--- config.mk ---
export PLATFORM = asap7
export DESIGN_NAME = ram_1rw_nr_clr
export DESIGN_NICKNAME = d
export VERILOG_FILES = /design/src/rtl/ram_1rw_nr_clr.sv
export SDC_FILE = /design/constraint.sdc
export NUM_CORES = 2
export LEC_CHECK = 0
export BUFFER_PORTS_ARGS = -buffer_cell BUFx2_ASAP7_75t_R
export CORE_ASPECT_RATIO = 1.25
export CORE_MARGIN = 1
export CORE_UTILIZATION = 58
export CORNER = TC
export CTS_CLUSTER_DIAMETER = 25
export CTS_CLUSTER_SIZE = 14
export DETAILED_ROUTE_END_ITERATION = 10
export PLACE_DENSITY = 0.79
export SKIP_CTS_REPAIR_TIMING = 1
export SYNTH_ARGS = -nofsm -noshare
export SYNTH_HDL_FRONTEND = slang
export SYNTH_SLANG_ARGS = --single-unit
--- constraint.sdc ---
# times in ps, capacitances in fF
create_clock -name clk -period 360 [get_ports clk]
set_input_delay 72 -clock clk [delete_from_list [all_inputs] [get_ports clk]]
set_output_delay 72 -clock clk [all_outputs]
set_load 2 [all_outputs]
--- src/rtl/ram_1rw_nr_clr.sv ---
// ram_1rw_nr_clr: single-clock RAM with one read/write port (A) and NRD
// read-only ports (B), selectable read-during-write policy, optional output
// register and a clear engine that fills every word with CLEAR_VAL after
// reset and on clr_req.
//
// Handshake: there is no back-pressure. A request on port A (ena) or port
// B[i] (enb[i]) is accepted on the rising edge that samples it only while the
// RAM is ready (init_done=1) and clr_req is low; an accepted read produces a
// single-cycle valid pulse together with its data 1 (OUT_REG=0) or 2
// (OUT_REG=1) edges later. Requests that are not accepted are dropped.
// init_done mirrors the controller state (1 = READY, 0 = CLEAR).
module ram_1rw_nr_clr #(
    parameter int                DATA_W    = 16,
    parameter int                ADDR_W    = 6,
    parameter int                NRD       = 2,
    parameter int                RDW_MODE  = 0,
    parameter int                OUT_REG   = 0,
    parameter logic [DATA_W-1:0] CLEAR_VAL = '0
) (
    input  logic                     clk,
    input  logic                     rst_n,
    input  logic                     clr_req,
    output logic                     init_done,
    input  logic                     ena,
    input  logic                     wea,
    input  logic [ADDR_W-1:0]        addra,
    input  logic [DATA_W-1:0]        dia,
    output logic [DATA_W-1:0]        doa,
    output logic                     doa_valid,
    input  logic [NRD-1:0]           enb,
    input  logic [NRD*ADDR_W-1:0]    addrb,
    output logic [NRD*DATA_W-1:0]    dob,
    output logic [NRD-1:0]           dob_valid
);

    localparam int DEPTH = 2 ** ADDR_W;

    typedef enum logic {
        ST_CLEAR = 1'b0,
        ST_READY = 1'b1
    } state_t;

    state_t                      state_q, state_d;
    logic [ADDR_W-1:0]           clr_addr_q, clr_addr_d;
    logic                        init_done_q, init_done_d;

    logic [DATA_W-1:0]           mem [DEPTH];
    logic                        mem_we;
    logic [ADDR_W-1:0]           mem_waddr;
    logic [DATA_W-1:0]           mem_wdata;

    logic [NRD-1:0][ADDR_W-1:0]  addrb_v;

    // Raw read results, valid in the cycle the request is sampled
    logic                        rva;
    logic [DATA_W-1:0]           rda;
    logic [NRD-1:0]              rvb;
    logic [NRD-1:0][DATA_W-1:0]  rdb;

    // Optional first pipeline stage (only used when OUT_REG=1)
    logic                        s1_va_q, s1_va_d;
    logic [DATA_W-1:0]           s1_doa_q, s1_doa_d;
    logic [NRD-1:0]              s1_vb_q, s1_vb_d;
    logic [NRD-1:0][DATA_W-1:0]  s1_dob_q, s1_dob_d;

    // Output registers
    logic                        doa_valid_q, doa_valid_d;
    logic [DATA_W-1:0]           doa_q, doa_d;
    logic [NRD-1:0]              dob_valid_q, dob_valid_d;
    logic [NRD-1:0][DATA_W-1:0]  dob_q, dob_d;

    logic                        acc_ok;
    logic                        wr_a;

    assign addrb_v = addrb;

    // Accesses are only honoured in READY, and a clear request drops them
    assign acc_ok = (state_q == ST_READY) && !clr_req;
    assign wr_a   = acc_ok && ena && wea;

    // Controller next state and the single memory write port mux
    always_comb begin
        state_d     = state_q;
        clr_addr_d  = clr_addr_q;
        init_done_d = init_done_q;
        mem_we      = 1'b0;
        mem_waddr   = addra;
        mem_wdata   = dia;
        case (state_q)
            ST_CLEAR: begin
                // clr_req is ignored here: the sweep is never restarted
                mem_we    = 1'b1;
                mem_waddr = clr_addr_q;
                mem_wdata = CLEAR_VAL;
                if (&clr_addr_q) begin
                    state_d     = ST_READY;
                    init_done_d = 1'b1;
                    clr_addr_d  = '0;
                end else begin
                    clr_addr_d  = clr_addr_q + ADDR_W'(1);
                end
            end
            ST_READY: begin
                if (clr_req) begin
                    state_d     = ST_CLEAR;
                    init_done_d = 1'b0;
                    clr_addr_d  = '0;
                end else begin
                    mem_we = wr_a;
                end
            end
            default: begin
                state_d     = ST_CLEAR;
                init_done_d = 1'b0;
                clr_addr_d  = '0;
            end
        endcase
    end

    // Controller registers
    always_ff @(posedge clk or negedge rst_n) begin
        if (!rst_n) begin
            state_q     <= ST_CLEAR;
            clr_addr_q  <= '0;
            init_done_q <= 1'b0;
        end else begin
            state_q     <= state_d;
            clr_addr_q  <= clr_addr_d;
            init_done_q <= init_done_d;
        end
    end

    // Storage array; contents are not reset, the clear engine defines them
    always_ff @(posedge clk) begin
        if (mem_we) begin
            mem[mem_waddr] <= mem_wdata;
        end
    end

    // Read data selection; the array read is the pre-write word, so
    // read-first falls out naturally and write-first bypasses dia
    always_comb begin
        rva = acc_ok && ena;
        rda = ((RDW_MODE != 0) && wea) ? dia : mem[addra];
        for (int i = 0; i < NRD; i++) begin
            rvb[i] = acc_ok && enb[i];
            rdb[i] = ((RDW_MODE != 0) && wr_a && (addra == addrb_v[i]))
                     ? dia : mem[addrb_v[i]];
        end
    end

    // Pipeline and output next-state; data registers hold when not loaded
    always_comb begin
        s1_va_d     = rva;
        s1_doa_d    = rva ? rda : s1_doa_q;
        s1_vb_d     = rvb;
        s1_dob_d    = s1_dob_q;
        doa_valid_d = 1'b0;
        doa_d       = doa_q;
        dob_valid_d = '0;
        dob_d       = dob_q;
        for (int i = 0; i < NRD; i++) begin
            if (rvb[i]) begin
                s1_dob_d[i] = rdb[i];
            end
        end
        if (OUT_REG != 0) begin
            // Stage 2 is fed from stage 1, so in-flight reads finish even
            // when a clear request arrives
            doa_valid_d = s1_va_q;
            if (s1_va_q) begin
                doa_d = s1_doa_q;
            end
            dob_valid_d = s1_vb_q;
            for (int i = 0; i < NRD; i++) begin
                if (s1_vb_q[i]) begin
                    dob_d[i] = s1_dob_q[i];
                end
            end
        end else begin
            doa_valid_d = rva;
            if (rva) begin
                doa_d = rda;
            end
            dob_valid_d = rvb;
            for (int i = 0; i < NRD; i++) begin
                if (rvb[i]) begin
                    dob_d[i] = rdb[i];
                end
            end
        end
    end

    // Pipeline and output registers
    always_ff @(posedge clk or negedge rst_n) begin
        if (!rst_n) begin
            s1_va_q     <= 1'b0;
            s1_doa_q    <= '0;
            s1_vb_q     <= '0;
            s1_dob_q    <= '0;
            doa_valid_q <= 1'b0;
            doa_q       <= '0;
            dob_valid_q <= '0;
            dob_q       <= '0;
        end else begin
            s1_va_q     <= s1_va_d;
            s1_doa_q    <= s1_doa_d;
            s1_vb_q     <= s1_vb_d;
            s1_dob_q    <= s1_dob_d;
            doa_valid_q <= doa_valid_d;
            doa_q       <= doa_d;
            dob_valid_q <= dob_valid_d;
            dob_q       <= dob_d;
        end
    end

    assign init_done = init_done_q;
    assign doa       = doa_q;
    assign doa_valid = doa_valid_q;
    assign dob       = dob_q;
    assign dob_valid = dob_valid_q;

endmodule
==> out/results.ini <==
[run_status]
status = complete, but fails checks
violations = setup timing

[worst_setup_path]
reg2reg_slack_ps = -5
crit_path_end_kind = register
endpoint = mem[19][13]$_DFFE_PP_
worst_path_max_delay_cell = DFFASRHQNx1
reg2reg_depth = 9
cp_max_fo = 17
worstPathRequired_ps = 453
cp-startpoint = state_q$_DFF_PN0_
path_cells = BUFx6f > NOR2x1 > AND4x1 > AO21x1 > AND2x2 > AND2x2 > BUFx3 > NOR2x1 > AO21x1
arrival_ps = 458
timing.rr.start = state_q$_DFF_PN0_
startpoint_type = register
critPathKind = register to register
r2r-end = mem[19][13]$_DFFE_PP_
cpPeakStageDelay_ps = 64

[die]
fp.dieW_um = 40.2
die_h_um = 49.7
core_area_um2 = 1810
start_util_pct = 58.2
rows = 176
die_area_um2 = 2000
ioPinCount = 93

[layout]
fin_nets = 9345
design_area_um2 = 1150
area_growth_pct = 8.92
layout_common_cells = OA211x2, NAND2x1, AO21x1
diodes = 0
stdcell_count = 9773
drive_gt1_share_pct = 33.0
final_common_cell = OA211x2

[clock_network]
cts.sinks = 1083
cts.path.max_buffers = 3
clk_pin_slew_worst_paths_ps = 15
cts_buffers = 87
htreeDepth = 3
clockRootBuffer = BUFx16f
insertion_delay_ps = 105
tritoncts = built

[synthesis]
synth_warnings = 1
ys_seq_area_share_pct = 30.4
synth_cell_type_count = 35
syn_avg_cell_area_um2 = 0.116
synth_cells = 9128
synth_area_um2 = 1060
ys_ff_latch = 1083

[sta]
whs_ps = 8.63
fmax_mhz = 2740
fin_setup_tns_ps = -27.7
min_period_over_period_pct = 101
slew_viol_final = 0
tightest_slew_ps = 213
layout_min_cycle_time_ps = 365
rsz0062_at_grt = true
slew-limit-headroom_pct = 33.3
hold_viol = 0
setup_ws_ps = -4.89
finClkSkew_ps = 14.2
setup_viol = 13

[drt]
dr_total_vias = 90900
dr.pass1.iters = 6
drc = 0
routed_wl_um = 34900
ant_nets = 0
wire_per_inst_um = 3.57
avgViaCountPerCell = 9.31
first_iter_violations = 3131

[placement]
dp.cells = 9650
placed_cell_area_um2 = 1110
port_buffers = 92
dp_hpwl_um = 25500
place.gp.congestion = 0.687

[min_path]
min_path_type = input port to register
hp-start = clr_req

[pwr]
pwr_density_cell_nw_per_um2 = 18400
vdd_drop_max_uv = 13400
p_leak_nw = 1020

[grt]
grt-ovfl-total = 0
grt_start_max_net_pins = 113
grt_util_all_layers_pct = 20.1
grt_pass1_vias = 78200
grt_pass1_wl_um = 48600

[run]
max_cap_violations = 0

## worst max-delay path, delay by kind of cell, from the launching register on
kind                   cells  cell delay [ps]
AO/OA/AOI/OAI              2               47
flip-flops                 1               64
AND/OR/NAND/NOR            5              161
buffers and inverters      2               65
## per-layer routing
layer	GRT usage (%)	routed length, um	vias to the layer above
M1	-	-	31800
M2	40.2	9120	48200
M3	40.8	16500	9417
M4	7.96	6510	1433
M5	9.25	2540	121
M6	0.256	135	6
M7	0.258	52	-
## registers in the layout (all words and copies together), names as in the netlist
signal,flops
doa,16
dob,32
doa_valid,1
state_q,1
clr_addr_q,6
init_done,1
mem,1024
dob_valid,2
## how the worst min path moves through the flow
stage                     slack, ps  cells after the start                   endpoint
final                             9                      3          state_q$_DFF_PN0_
after global routing              7                      3          state_q$_DFF_PN0_
after CTS                       -37                      1     dob_valid[1]$_DFF_PN0_
after detailed placement         67                      1        dob[12]$_DFFE_PN0P_
after global placement           66                      1        dob[12]$_DFFE_PN0P_
after floorplan                  51                      0  clr_addr_q[0]$_DFFE_PN0P_
## cells in the mapped netlist (all sizes together)
library cell | count | area (um^2)
AO211 | 2 | 0.467
OAI22 | 8 | 1.17
AOI21 | 6 | 0.700
XNOR2 | 2 | 0.321
NAND3 | 51 | 8.18
DFFASRHQN | 59 | 22.4
DFFHQN | 1024 | 299
TIEHI | 1 | 0.0437
AOI211 | 57 | 9.97
OR2 | 94 | 8.22
AO31 | 1 | 0.233
OR4 | 260 | 26.5
AND3 | 63 | 5.51
AO32 | 5 | 0.583
NOR2 | 1163 | 102
BUF | 918 | 71.4
OR3 | 129 | 11.3
OA222 | 13 | 2.27
INV | 652 | 28.6
OAI21 | 14 | 1.63
OA21 | 338 | 34.5
NAND2 | 1339 | 117
OR5 | 2 | 0.233
AOI221 | 5 | 1.02
OA211 | 1412 | 165
AND2 | 136 | 14.2
AO221 | 56 | 8.16
AO21 | 1301 | 114
AND4 | 17 | 1.74
## through the flow
step	setup WS [ps]	utilization (%)	total power, mW
floorplan	9.78	-	15.6
global placement	-63.0	61.1	16.9
detailed placement	-69.3	61.1	17.1
CTS	-9.84	63.4	20.9
global route	-8.56	63.4	21.6
finish	-4.89	63.4	21.1
## cell families (layout without fill, tap and decap cells)
| group | Yosys count | count (layout) | share of synthesized area [%] |
|---|---|---|---|
| other | 1 | 59 | 0.00414 |
| buffers and inverters | 1570 | 1716 | 9.48 |
| flip-flops | 1083 | 1083 | 30.4 |
| XOR/XNOR | 2 | 2 | 0.0304 |
| AO/OA/AOI/OAI | 3218 | 3218 | 32.1 |
| AND/OR/NAND/NOR | 3254 | 3254 | 27.9 |
## power by group
| group | leakage, nW | switching (mW) | internal (mW) |
|---|---|---|---|
| Clock | 65.6 | 1.40 | 2.51 |
| Combinational | 707 | 3.73 | 4.57 |
| Sequential | 243 | 2.16 | 6.78 |
## layout make-up
type,count,area [um^2]
multi-input combinational,6474,635
inverter,652,28.8
clock buffer,113,40.4
sequential,1083,321
tie,59,2.58
timing repair buffer,947,108
fill,9140,662
tap,441,12.9
clock inverter,4,0.787
No activity file was read; power rests on OpenSTA's default activity.
